--- config.mk ---
export PLATFORM = asap7
export DESIGN_NAME = c66x_enable_ctrl_flat
export DESIGN_NICKNAME = d
export VERILOG_FILES = /design/src/rtl/c66x_enable_ctrl_if.sv /design/src/rtl/c66x_enable_ctrl.sv /design/src/flat_wrapper.sv
export SDC_FILE = /design/constraint.sdc
export NUM_CORES = 1
export LEC_CHECK = 0
export ABC_AREA = 1
export BUFFER_PORTS_ARGS = -buffer_cell BUFx2_ASAP7_75t_R
export CORE_MARGIN = 1.5
export CORE_UTILIZATION = 40
export CORNER = BC
export CTS_CLUSTER_DIAMETER = 8
export CTS_CLUSTER_SIZE = 20
export DETAILED_ROUTE_END_ITERATION = 16
export SETUP_SLACK_MARGIN = 40.0
export SLEW_MARGIN = 15
export SYNTH_ARGS = -nofsm -noshare
export SYNTH_HDL_FRONTEND = slang
export SYNTH_SLANG_ARGS = --single-unit
--- constraint.sdc ---
# times in ps, capacitances in fF
create_clock -name sysclk -period 360 [get_ports sysclk]
set_input_delay 18 -clock sysclk [delete_from_list [all_inputs] [get_ports sysclk]]
set_output_delay 18 -clock sysclk [all_outputs]
set_load 5 [all_outputs]
--- src/rtl/c66x_enable_ctrl_if.sv ---
// Signal bundle between the enable supervisor and its surroundings:
// run/clear requests and the sequencer state code in, enable and status out.
interface c66x_enable_ctrl_if;
  logic       run_req;
  logic       clear_fault;
  logic [3:0] seq_state;
  logic       enable;
  logic       fault;
  logic [1:0] retry_count;
  logic [2:0] ctrl_state;

  modport master (
    output run_req,
    output clear_fault,
    output seq_state,
    input  enable,
    input  fault,
    input  retry_count,
    input  ctrl_state
  );

  modport slave (
    input  run_req,
    input  clear_fault,
    input  seq_state,
    output enable,
    output fault,
    output retry_count,
    output ctrl_state
  );
endinterface

--- src/rtl/c66x_enable_ctrl.sv ---
// Supervisor for the C66x power-sequencer enable: power-on hold-off, synchronised run
// request, start/run failure detection with back-off retries and a latched lockout.
module c66x_enable_ctrl #(
  parameter int TICK_BITS     = 13,
  parameter int POWERON_TICKS = 4,
  parameter int START_TICKS   = 255,
  parameter int BACKOFF_TICKS = 16,
  parameter int STABLE_TICKS  = 32,
  parameter int MAX_RETRIES   = 3
) (
  input  logic              sysclk,
  input  logic              reset_INV,
  c66x_enable_ctrl_if.slave bus
);

  typedef enum logic [2:0] {
    ST_POR_WAIT = 3'd0,
    ST_IDLE     = 3'd1,
    ST_STARTING = 3'd2,
    ST_RUNNING  = 3'd3,
    ST_STOPPING = 3'd4,
    ST_BACKOFF  = 3'd5,
    ST_LOCKOUT  = 3'd6,
    ST_ILLEGAL  = 3'd7
  } state_e;

  localparam logic [7:0] PON_T     = 8'(POWERON_TICKS);
  localparam logic [7:0] START_T   = 8'(START_TICKS);
  localparam logic [7:0] BACKOFF_T = 8'(BACKOFF_TICKS);
  localparam logic [7:0] STABLE_T  = 8'(STABLE_TICKS);
  localparam logic [1:0] MAX_R     = 2'(MAX_RETRIES);

  logic [TICK_BITS-1:0] prescaler_q, prescaler_d;
  logic                 run_meta_q, run_s_q;
  state_e               state_q, state_d;
  logic [7:0]           timer_q, timer_d;
  logic                 enable_q, enable_d;
  logic                 fault_q, fault_d;
  logic [1:0]           retry_q, retry_d;
  logic                 stable_done_q, stable_done_d;

  logic       tick;
  logic       seq_off, seq_on, seq_shut;
  logic       fail;
  logic [2:0] retry_inc;

  assign tick      = &prescaler_q;
  assign seq_off   = (bus.seq_state == 4'd0);
  assign seq_on    = (bus.seq_state == 4'd9);
  assign seq_shut  = (bus.seq_state >= 4'd10);
  assign retry_inc = {1'b0, retry_q} + 3'd1;

  always_comb begin
    prescaler_d = prescaler_q + {{(TICK_BITS-1){1'b0}}, 1'b1};
  end

  // Next-state logic; 'fail' folds the shared start/run failure transition.
  always_comb begin
    state_d       = state_q;
    retry_d       = retry_q;
    stable_done_d = stable_done_q;
    fail          = 1'b0;

    case (state_q)
      ST_POR_WAIT: begin
        if (timer_q >= PON_T) state_d = ST_IDLE;
      end
      ST_IDLE: begin
        if (run_s_q && seq_off) state_d = ST_STARTING;
      end
      ST_STARTING: begin
        if (!run_s_q)                           state_d = ST_STOPPING;
        else if (seq_shut || timer_q == START_T) fail   = 1'b1;
        else if (seq_on)                        state_d = ST_RUNNING;
      end
      ST_RUNNING: begin
        if (!run_s_q)     state_d = ST_STOPPING;
        else if (!seq_on) fail    = 1'b1;
        else if (timer_q == STABLE_T && !stable_done_q) begin
          retry_d       = 2'd0;
          stable_done_d = 1'b1;
        end
      end
      ST_STOPPING: begin
        if (seq_off) begin
          state_d = ST_IDLE;
          retry_d = 2'd0;
        end
      end
      ST_BACKOFF: begin
        if (seq_off && timer_q >= BACKOFF_T) state_d = run_s_q ? ST_STARTING : ST_IDLE;
      end
      ST_LOCKOUT: begin
        // run_s is deliberately ignored; only an explicit clear with the sequencer off exits
        if (bus.clear_fault && seq_off) begin
          state_d = ST_IDLE;
          retry_d = 2'd0;
        end
      end
      default: begin
        state_d = ST_IDLE;
      end
    endcase

    if (fail) begin
      if (retry_inc == {1'b0, MAX_R}) begin
        state_d = ST_LOCKOUT;
        retry_d = MAX_R;
      end else begin
        state_d = ST_BACKOFF;
        retry_d = retry_inc[1:0];
      end
    end

    if (state_d != state_q) stable_done_d = 1'b0;
  end

  // Outputs are registered from the next state so a failure drops enable on the same edge.
  always_comb begin
    enable_d = (state_d == ST_STARTING) || (state_d == ST_RUNNING);
    fault_d  = (state_d == ST_LOCKOUT);
    timer_d  = timer_q;
    if (state_d != state_q)        timer_d = 8'd0;
    else if (tick && timer_q != 8'hFF) timer_d = timer_q + 8'd1;
  end

  always_ff @(posedge sysclk or negedge reset_INV) begin
    if (!reset_INV) begin
      prescaler_q   <= '0;
      run_meta_q    <= 1'b0;
      run_s_q       <= 1'b0;
      state_q       <= ST_POR_WAIT;
      timer_q       <= 8'd0;
      enable_q      <= 1'b0;
      fault_q       <= 1'b0;
      retry_q       <= 2'd0;
      stable_done_q <= 1'b0;
    end else begin
      prescaler_q   <= prescaler_d;
      run_meta_q    <= bus.run_req;
      run_s_q       <= run_meta_q;
      state_q       <= state_d;
      timer_q       <= timer_d;
      enable_q      <= enable_d;
      fault_q       <= fault_d;
      retry_q       <= retry_d;
      stable_done_q <= stable_done_d;
    end
  end

  assign bus.enable      = enable_q;
  assign bus.fault       = fault_q;
  assign bus.retry_count = retry_q;
  assign bus.ctrl_state  = state_q;

  a_enable_matches_state : assert property (@(posedge sysclk) disable iff (!reset_INV)
    enable_q == ((state_q == ST_STARTING) || (state_q == ST_RUNNING)));
  a_fault_only_lockout : assert property (@(posedge sysclk) disable iff (!reset_INV)
    fault_q == (state_q == ST_LOCKOUT));
  a_retry_bounded : assert property (@(posedge sysclk) disable iff (!reset_INV)
    retry_q <= MAX_R);
  a_no_illegal_state : assert property (@(posedge sysclk) disable iff (!reset_INV)
    state_q != ST_ILLEGAL);

endmodule

--- src/flat_wrapper.sv ---
// flat-port wrapper written by rule: the top's interface ports become plain ports
module c66x_enable_ctrl_flat 
#(
  parameter int TICK_BITS     = 13,
  parameter int POWERON_TICKS = 4,
  parameter int START_TICKS   = 255,
  parameter int BACKOFF_TICKS = 16,
  parameter int STABLE_TICKS  = 32,
  parameter int MAX_RETRIES   = 3
)
  (sysclk, reset_INV, bus_run_req, bus_clear_fault, bus_seq_state, bus_enable, bus_fault, bus_retry_count, bus_ctrl_state);
  c66x_enable_ctrl_if bus_i ();
  input  logic sysclk;
  input  logic reset_INV;
  input wire logic [$bits(bus_i.run_req)-1:0] bus_run_req;
  input wire logic [$bits(bus_i.clear_fault)-1:0] bus_clear_fault;
  input wire logic [$bits(bus_i.seq_state)-1:0] bus_seq_state;
  output wire logic [$bits(bus_i.enable)-1:0] bus_enable;
  output wire logic [$bits(bus_i.fault)-1:0] bus_fault;
  output wire logic [$bits(bus_i.retry_count)-1:0] bus_retry_count;
  output wire logic [$bits(bus_i.ctrl_state)-1:0] bus_ctrl_state;
  assign bus_i.run_req = bus_run_req;
  assign bus_i.clear_fault = bus_clear_fault;
  assign bus_i.seq_state = bus_seq_state;
  assign bus_enable = bus_i.enable;
  assign bus_fault = bus_i.fault;
  assign bus_retry_count = bus_i.retry_count;
  assign bus_ctrl_state = bus_i.ctrl_state;
  c66x_enable_ctrl #(.TICK_BITS(TICK_BITS), .POWERON_TICKS(POWERON_TICKS), .START_TICKS(START_TICKS), .BACKOFF_TICKS(BACKOFF_TICKS), .STABLE_TICKS(STABLE_TICKS), .MAX_RETRIES(MAX_RETRIES)) u_core (.sysclk(sysclk), .reset_INV(reset_INV), .bus(bus_i));
endmodule
==> results.md, run 1 <==
* Clock sinks at 31
* Io pins at 15
* Die Span Y at 11.72 um
* M2 Wirelength at 205 um
* Post-synthesis sequential area ratio at 0.3866
* DR vias/cell at between 5 and 6
* TritonRoute pass-1 iters at 2
* Routability Congestion at 0.5406
* Seq pwr share at 0.296
* Antenna viol nets, final at 0
* CP required at 384 ps
* Switch share at 0.4152
* Post-cts sizing count at 0
* CTS root buffer: BUFx2
* Crit path DAT at between 300 and 400 ps
* P_leak at about 18 nW
* CTS tree: done
* Cells after Synth at 222
* Crit path max fanout at 7
* Pin count of the biggest net entering global routing at 32
* Gr ovfl total at 0
* Post-CTS setup repair buffer count at 0
* Synth top area cells: DFFASRHQNx1 39%, NOR2x1 10%, NAND2x1 7.5%, XOR2x2 6.9%, OAI21x1 5.0%
* Num CTS Buffers at 5
* CTS Hold Bufs at 3
* Die X at 11.72 um
* Port Buf Inserts at 14
* RSZ-0062 raised after global routing: false
* Post-DP HPWL at 362.6 um
* GRT Total Usage at 0.04298
* Fin crit period at ~280 ps
* Nets@finish at 280
* Die area at 137.3 um^2
* Worst-Margin Slew at approximately 98 ps
* Worst-path clk slew at around 23 ps
* Synthesis-stage register bit count at 31
* Mapped Area at 30.40 um^2
* Wirelength per Cell at about 1.4 um
* Outcome: completed
* CP Capture Type: flop
* M4 routed WL at roughly 23 um
* Share of layout cells above drive strength 1 at 0.2381
* CP Class: reg2reg
* Worst Skew at 3.454 ps
* Vias in the first global route at 1696
* DRT Wirelength at 457 um
* VDD IR max at 0.003357 V
* Yosys top cell area share at 0.3866
* Commonest non-fill, non-tap cell in the layout: NOR2x1
* Final worst path period share at 0.7726
* Pins Over Slew Limit at 0
* Pwr dens at about 9500 mW/mm^2
* Final setup TNS at 0 ps
* # setup viols final at 0
* First-pass GRT wire length at 770 um
* Headroom to the max-slew limit at 0.6936
* CP startpoint kind: flop
* Count of cell types in the netlist at 27
* Via count at 1839
* # rows at 31
* Worst-Skew Late Latency at 37 ps
* M3 wire len at ~220 um
* Max-cap violations at 0
* Combinational power share at 0.347
* Clk buf depth at 2
* DR iter-0 viols at 30
* Core box area at 72.77 um^2
* Final Hold Vio Count at 0
* Cell internal pwr at 197.3 uW
* ANT cells at 0
* Yosys warning total at 1
* Hold Crit Class: in2async
* Fmax at 3595 MHz
* Initial Utilization at 0.4177
* Syn Area/Cell at 0.1369 um^2
* Sw Pwr at 140.1 uW
* Most frequent cells in the layout: 36 x NOR2x1, 32 x INVx1, 31 x DFFASRHQNx1, 31 x TIEHIx1, 26 x NAND2x1
* Util after Layout at 0.4859
* Drt drc at 0
* Clock share of power at 0.357
* Synth-to-layout area growth at 16.31%
* Htree depth at 2
* Yosys top cell by area: DFFASRHQNx1
worst paths after layout:
check | cells after the start | startpoint | to | slack (ps)
worst min-delay path | 2 | reset_INV | u_core.prescaler_q[1] | 6
worst min register to register | 1 | u_core.run_meta_q | u_core.run_s_q | 28
max in group asynchronous | 2 | reset_INV | u_core.timer_q[0] | 333
worst max register to register | 10 | u_core.bus.ctrl_state[0] | u_core.timer_q[4] | 82
min in group sysclk | 4 | bus_run_req | u_core.run_meta_q | 14
worst max-delay path | 10 | u_core.bus.ctrl_state[0] | u_core.timer_q[4] | 82
per-layer routing:
layer / global-route usage / part of all wire
M4: 0.01286 / 0.050
M3: 0.08043 / 0.47
M6: 0 / 0
M7: 0 / 0
M2: 0.1019 / 0.45
M5: 0.01477 / 0.024
cell type report:
cell class	count	area (um^2)
Fill cell	415	37.41
Tie cell	31	1.356
Inverter	36	1.691
Multi-Input combinational cell	149	16.37
Timing Repair Buffer	18	1.312
Tap cell	62	1.808
Sequential cell	31	11.75
Clock buffer	8	1.064
per-stage QoR:
step | worst slack [ps] | power, mW | hold slack (ps) | std cells | instance area (um^2)
4_1_cts | 81.02 | 0.3403 | 0.4168 | 334 | 35.28
5_1_grt | 69.33 | 0.3499 | 5.431 | 335 | 35.36
6_report | 81.87 | 0.3375 | 5.734 | 335 | 35.36
3_5_place_dp | 85.36 | 0.2197 | 19.34 | 323 | 34.00
3_3_place_gp | 86.24 | 0.2197 | 19.06 | 323 | 34.00
2_1_floorplan | 117.3 | 0.2073 | 1.097 | 252 | 31.71
synthesized netlist by cell type:
library cell / number
NOR3x1: 4
NAND3x1: 9
INVx2: 1
XOR2x2: 13
AND4x1: 1
BUFx6f: 2
OR2x2: 3
INVx1: 32
BUFx2: 1
DFFASRHQNx1: 31
NOR2x2: 1
AND2x2: 7
TIEHIx1: 1
AO21x1: 5
OA21x2: 6
OAI22x1: 2
OAI21x1: 13
AOI21x1: 9
NAND2x1: 26
BUFx3: 2
XNOR2x2: 4
INVx4: 1
OR4x1: 2
AND3x1: 7
NOR2x1: 36
NAND3x2: 1
INVx3: 2
registers in the layout, summed over array words and instances, names as in the netlist:
| name | flops |
|---|---|
| u_core.prescaler_q | 13 |
| u_core.run_meta_q | 1 |
| u_core.bus.fault | 1 |
| u_core.timer_q | 8 |
| u_core.bus.retry_count | 2 |
| u_core.run_s_q | 1 |
| u_core.bus.enable | 1 |
| u_core.stable_done_q | 1 |
| u_core.bus.ctrl_state | 3 |
logic make-up after synthesis:
kind of cell | Yosys count | synth area share
AOI/OAI and AO/OA | 35 | 0.1285
xor gates and xnor gates | 17 | 0.08969
buffers and inverters | 41 | 0.07338
DFF | 31 | 0.3866
other | 1 | 0.001439
and+or+nand+nor | 97 | 0.3204
worst max-delay path, cell delays in order (launching register included):
cell         delay (ps)
DFFASRHQNx1          74
NOR2x1               22
NAND2x1              21
NOR2x1               17
OAI21x1              10
OAI21x1              22
NOR2x1               18
XOR2x2               24
AOI21x1              23
INVx3                18
AOI21x1              12
power by group through the flow:
stage | Sequential, mW | Clock, mW | Combinational, mW
5_1_grt | 0.100 | 0.126 | 0.124
3_5_place_dp | 0.103 | 0 | 0.117
3_3_place_gp | 0.103 | 0 | 0.117
2_1_floorplan | 0.0921 | 0 | 0.115
6_report | 0.0999 | 0.120 | 0.117
4_1_cts | 0.100 | 0.122 | 0.118
Power figures use the tool's default switching activity.
==> inputs of run 2 (changes only) <==
==> constraint.sdc (replaced) <==
# times in ps, capacitances in fF
create_clock -name sysclk -period 270 [get_ports sysclk]
set_input_delay 13.5 -clock sysclk [delete_from_list [all_inputs] [get_ports sysclk]]
set_output_delay 13.5 -clock sysclk [all_outputs]
set_load 5 [all_outputs]
==> results.md, run 2 (synthesis gave the netlist of run 1 again) <==
* Outcome: completed
* Pin count of the biggest net entering global routing at 32
* Crit path DAT at 259 ps
* CP Capture Type: flop
* Fin crit period at 236.0 ps
* VDD IR max at between 0.002 and 0.0025 V
* M2 Wirelength at approximately 220 um
* Wirelength per Cell at 1.356 um
* CTS root buffer: BUFx2
* Nets@finish at about 320
* Max-cap violations at 0
* Post-DP HPWL at 393.9 um
* DR iter-0 viols at 22
* Util after Layout at 0.5330
* Vias in the first global route at 1921
* RSZ-0062 raised after global routing: true
* CP startpoint kind: flop
* Routability Congestion at 0.5597
* ANT cells at 0
* Crit path max fanout at 6
* Via count at approximately 2000
* Antenna viol nets, final at 0
* Clock sinks at 31
* Worst-Margin Slew at ~110 ps
* Worst-path clk slew at 21 ps
* Pwr Total at 440.3 uW
* Gr ovfl total at 0
* R2R setup slack at 34 ps
* Htree depth at 2
* Share of layout cells above drive strength 1 at 0.3429
* First-pass GRT wire length at roughly 870 um
* M4 routed WL at 22 um
* Port Buf Inserts at 14
* CP Class: reg2reg
* Num CTS Buffers at 5
* Most frequent cells in the layout: 35 x NOR2x1, 35 x BUFx3, 31 x INVx1, 31 x DFFASRHQNx1, 31 x TIEHIx1
* DR vias/cell at ~5.3
* Fmax at approximately 4200 MHz
* Core box area at 72.77 um^2
* Synth-to-layout area growth at 27.58%
* Initial Utilization at 0.4177
* Pwr dens at roughly 11000 mW/mm^2
* Headroom to the max-slew limit at 0.6717
* TritonRoute pass-1 iters at 3
* # rows at 31
* Final Hold Vio Count at 0
* DRT Wirelength at 507 um
* # setup viols final at 0
* Final worst path period share at 0.8741
* Die X at roughly 12 um
* Die area at roughly 140 um^2
* CTS tree: done
* CP required at 293 ps
* Pins Over Slew Limit at 0
* P_leak at around 23 nW
* Hold Crit Class: in2reg
* GRT Total Usage at 0.04809
* Io pins at 15
* Worst Skew at 2.901 ps
* M3 wire len at 251 um
* Max FFs per register at 13
* Final setup TNS at 0 ps
* Die Span Y at 11.72 um
* Top reg by flops: u_core.prescaler_q
* Worst-Skew Late Latency at 37 ps
* Clk buf depth at 2
* Drt drc at 0
[run 2: changes by cell type in the layout (fill, tap and decap cells not counted), sizes merged]
cell / before / now
BUF: 26 / 65
[run 2: area by class of cell]
cell class / instances / area (um^2)
tie cells: 31 / 1.356
multi-input cells: 149 / 16.49
flip-flops and latches: 31 / 11.75
repair buffers: 57 / 4.884
clock buffers: 8 / 0.7873
inverters: 36 / 1.706
well taps: 62 / 1.808
fillers: 438 / 33.99
[run 2: worst paths after layout]
path | start | to | cells past startpoint
worst max-delay path | u_core.bus.ctrl_state[0] | u_core.timer_q[3] | 12
worst min-delay path | bus_run_req | u_core.run_meta_q | 4
worst max register to register | u_core.bus.ctrl_state[0] | u_core.timer_q[3] | 12
worst min register to register | u_core.run_meta_q | u_core.run_s_q | 1
max in group asynchronous | reset_INV | u_core.timer_q[6] | 3
min in group asynchronous | reset_INV | u_core.bus.retry_count[1] | 3
[run 2: stage by stage]
step                      std cells  cell area [um^2]  hold WS, ps  setup WS, ps
after floorplan                 252             31.77       -3.404         28.26
after global placement          335             35.05        14.68         12.65
after detailed placement        335             35.05        14.72         11.88
after CTS                       370             38.45        1.682         32.25
after global routing            374             38.78        7.405         22.15
final                           374             38.78        9.625         34.00
[run 2: timing repair]
item / 4_1_cts / 5_1_grt
setup endpoints to repair: 9 / 9
hold buffers: 4 / 1
gates resized for setup: 3 / 0
pin swaps: 17 / 11
hold endpoints to repair: 32 / 1
setup buffers: 23 / 3
[run 2: report_power, final]
part           internal [mW]  switching, mW
Combinational         0.0723          0.128
Clock                 0.0627         0.0574
Sequential             0.115        0.00546
Total                  0.250          0.191
[run 2: critical path: stages, from the launching register on]
cell and delay [ps]:
DFFASRHQNx1 45, BUFx6f 18, INVx4 10, NAND2x1 11
NOR2x1 11, OA21x2 18, NOR2x1 8, NAND2x1 12
NOR2x1 12, XOR2x2 22, AOI21x1 23, INVx3 18
AOI21x1 13
[run 2: layer usage]
metal  vias to the layer above  GRT usage  part of all wire
M2                        1095     0.1106              0.43
M5                           0    0.01176             0.026
M1                         833          -                 -
M4                          15    0.01315             0.043
M7                           -          0                 0
M6                           0          0                 0
M3                          56    0.09741              0.50
==> inputs of run 3 (changes only) <==
--- a/config.mk
+++ b/config.mk
@@ -8,11 +8,12 @@
 export ABC_AREA = 1
 export BUFFER_PORTS_ARGS = -buffer_cell BUFx2_ASAP7_75t_R
 export CORE_MARGIN = 1.5
-export CORE_UTILIZATION = 40
+export CORE_UTILIZATION = 60
 export CORNER = BC
 export CTS_CLUSTER_DIAMETER = 8
 export CTS_CLUSTER_SIZE = 20
 export DETAILED_ROUTE_END_ITERATION = 16
+export PLACE_DENSITY = 0.81
 export SETUP_SLACK_MARGIN = 40.0
 export SLEW_MARGIN = 15
 export SYNTH_ARGS = -nofsm -noshare
==> results.md, run 3 (synthesis gave the netlist of run 1 again) <==
* Nets@finish at 310
* Crit path DAT at 270 ps
* Top reg by flops: u_core.prescaler_q
* Most frequent cells in the layout: 35 x NOR2x1, 31 x INVx1, 31 x DFFASRHQNx1, 31 x TIEHIx1, 28 x BUFx3
* Hold Crit Class: in2async
* # setup viols final at 0
* Sw Pwr at 199.6 uW
* Cell internal pwr at between 200 and 300 uW
* Drt drc at 0
* DR iter-0 viols at 58
* ANT cells at 0
* M3 wire len at about 270 um
* DR vias/cell at 5.717
* Initial Utilization at 0.6366
* R2R setup slack at approximately 26 ps
* M2 Wirelength at 181 um
* CP bufs+invs at 1
* Final setup TNS at 0 ps
* Final hold slack at -2.017 ps
* CP required at 296 ps
* Final Cell Area at about 38 um^2
* Switch share at 0.4379
* CP Capture Type: flop
* Die X at 10.12 um
* DRT Wirelength at 509 um
* CP Class: reg2reg
* Post-place setup slack at 17.06 ps
* Via count at around 2000
* Worst-Skew Late Latency at 38 ps
* Wirelength per Cell at 1.442 um
* Worst Skew at 3.013 ps
* Clock share of power at 0.287
* Worst path slowest cell: DFFASRHQNx1
* Share of layout cells above drive strength 1 at 0.3201
* P_leak at 21.66 nW
* Clock sinks at 31
* M4 routed WL at between 40 and 50 um
* Critical Path Source: u_core.bus.ctrl_state[0]
* Pin count of the biggest net entering global routing at 32
* Core box area at 47.75 um^2
* RR Startpoint: u_core.bus.ctrl_state[0]
* CTS tree: done
* CTS root buffer: BUFx2
* Uppermost layer routed: M5
* Combinational power share at 0.442
* Antenna viol nets, final at 0
* VDD IR max at approximately 0.0045 V
* Pwr dens at 12120 mW/mm^2
* First-pass GRT wire length at 863 um
* # rows at 25
* CP Cell Sequence: NOR2x1 > NAND2x1 > NOR2x1 > OAI21x1 > OAI21x1 > NOR2x1 > XOR2x2 > AOI21x1 > BUFx3 > NAND2x1 > OAI21x1
* RSZ-0062 raised after global routing: true
* Clk buf depth at 2
* Final worst path period share at 0.9026
* Gr ovfl total at 0
* Headroom to the max-slew limit at 0.6850
* Crit path max fanout at 5
* Worst-Margin Slew at 100.8 ps
* Post-DP HPWL at 364.8 um
* Synth-to-layout area growth at 23.69%
* Max-cap violations at 0
* Crit-path max cell delay at 59 ps
* Io pins at 15
* Port Buf Inserts at 14
* Fin crit period at 243.7 ps
* Worst-path clk slew at ~23 ps
* Top delay family on crit path: simple AND/OR/NAND/NOR gates
* GRT Total Usage at 0.06660
* Seq pwr share at 0.271
* Util after Layout at 0.7875
* Die area at 102.4 um^2
* CP startpoint kind: flop
* Fmax at roughly 4100 MHz
* Num CTS Buffers at 5
* Commonest non-fill, non-tap cell in the layout: NOR2x1
* Vias in the first global route at 1922
* Routability Congestion at 0.5738
* DP Area at 34.70 um^2
* Max FFs per register at 13
* Pins Over Slew Limit at 0
* TritonRoute pass-1 iters at 2
* Outcome: finished with violations
* Final Hold Vio Count at 7
* Htree depth at 2
* Final setup margin at 26.29 ps
* Die Span Y at 10.12 um
* Failing checks: hold timing
[run 3: metrics by stage]
stage,cells,hold slack (ps),power (mW)
floorplan,252,-3.404,0.2769
finish,353,-2.017,0.4558
global placement,323,14.70,0.3036
detailed placement,323,14.71,0.3034
global route,353,1.057,0.4708
CTS,351,0.7657,0.4516
[run 3: layout make-up]
class / count / area, um^2
clock buffers: 7 / 0.7727
repair buffers: 48 / 4.053
fillers: 238 / 10.15
clock inverters: 1 / 0.07290
well taps: 50 / 1.458
multi-input cells: 149 / 16.43
tie cells: 31 / 1.356
inverters: 36 / 1.706
flip-flops and latches: 31 / 11.75
[run 3: repair_timing]
action,in CTS,in global routing
setup endpoints to repair,9,9
hold buffers,4,0
pin swaps,13,5
endpoints found under the hold margin,32,0
setup buffers,16,2
gates resized for setup,2,0
[run 3: power by group through the flow]
stage	registers (mW)	logic, mW	clock network (mW)
after floorplan	0.123	0.154	0
after global placement	0.130	0.174	0
after detailed placement	0.130	0.173	0
after CTS	0.123	0.196	0.132
after global routing	0.124	0.209	0.138
final	0.123	0.202	0.131
[run 3: worst paths after layout]
kind | endpoint | depth (start not counted)
hold / removal | u_core.prescaler_q[2] | 2
hold reg to reg | u_core.run_s_q | 1
max in group asynchronous | u_core.timer_q[5] | 2
min in group sysclk | u_core.run_meta_q | 4
setup / recovery | u_core.timer_q[1] | 11
setup reg to reg | u_core.timer_q[1] | 11
[run 3: metal layers]
layer	up-vias	GRT usage
M1	815	-
M2	1083	0.1419
M3	105	0.1423
M4	15	0.01491
M5	0	0.02252
M6	0	0
M7	-	0
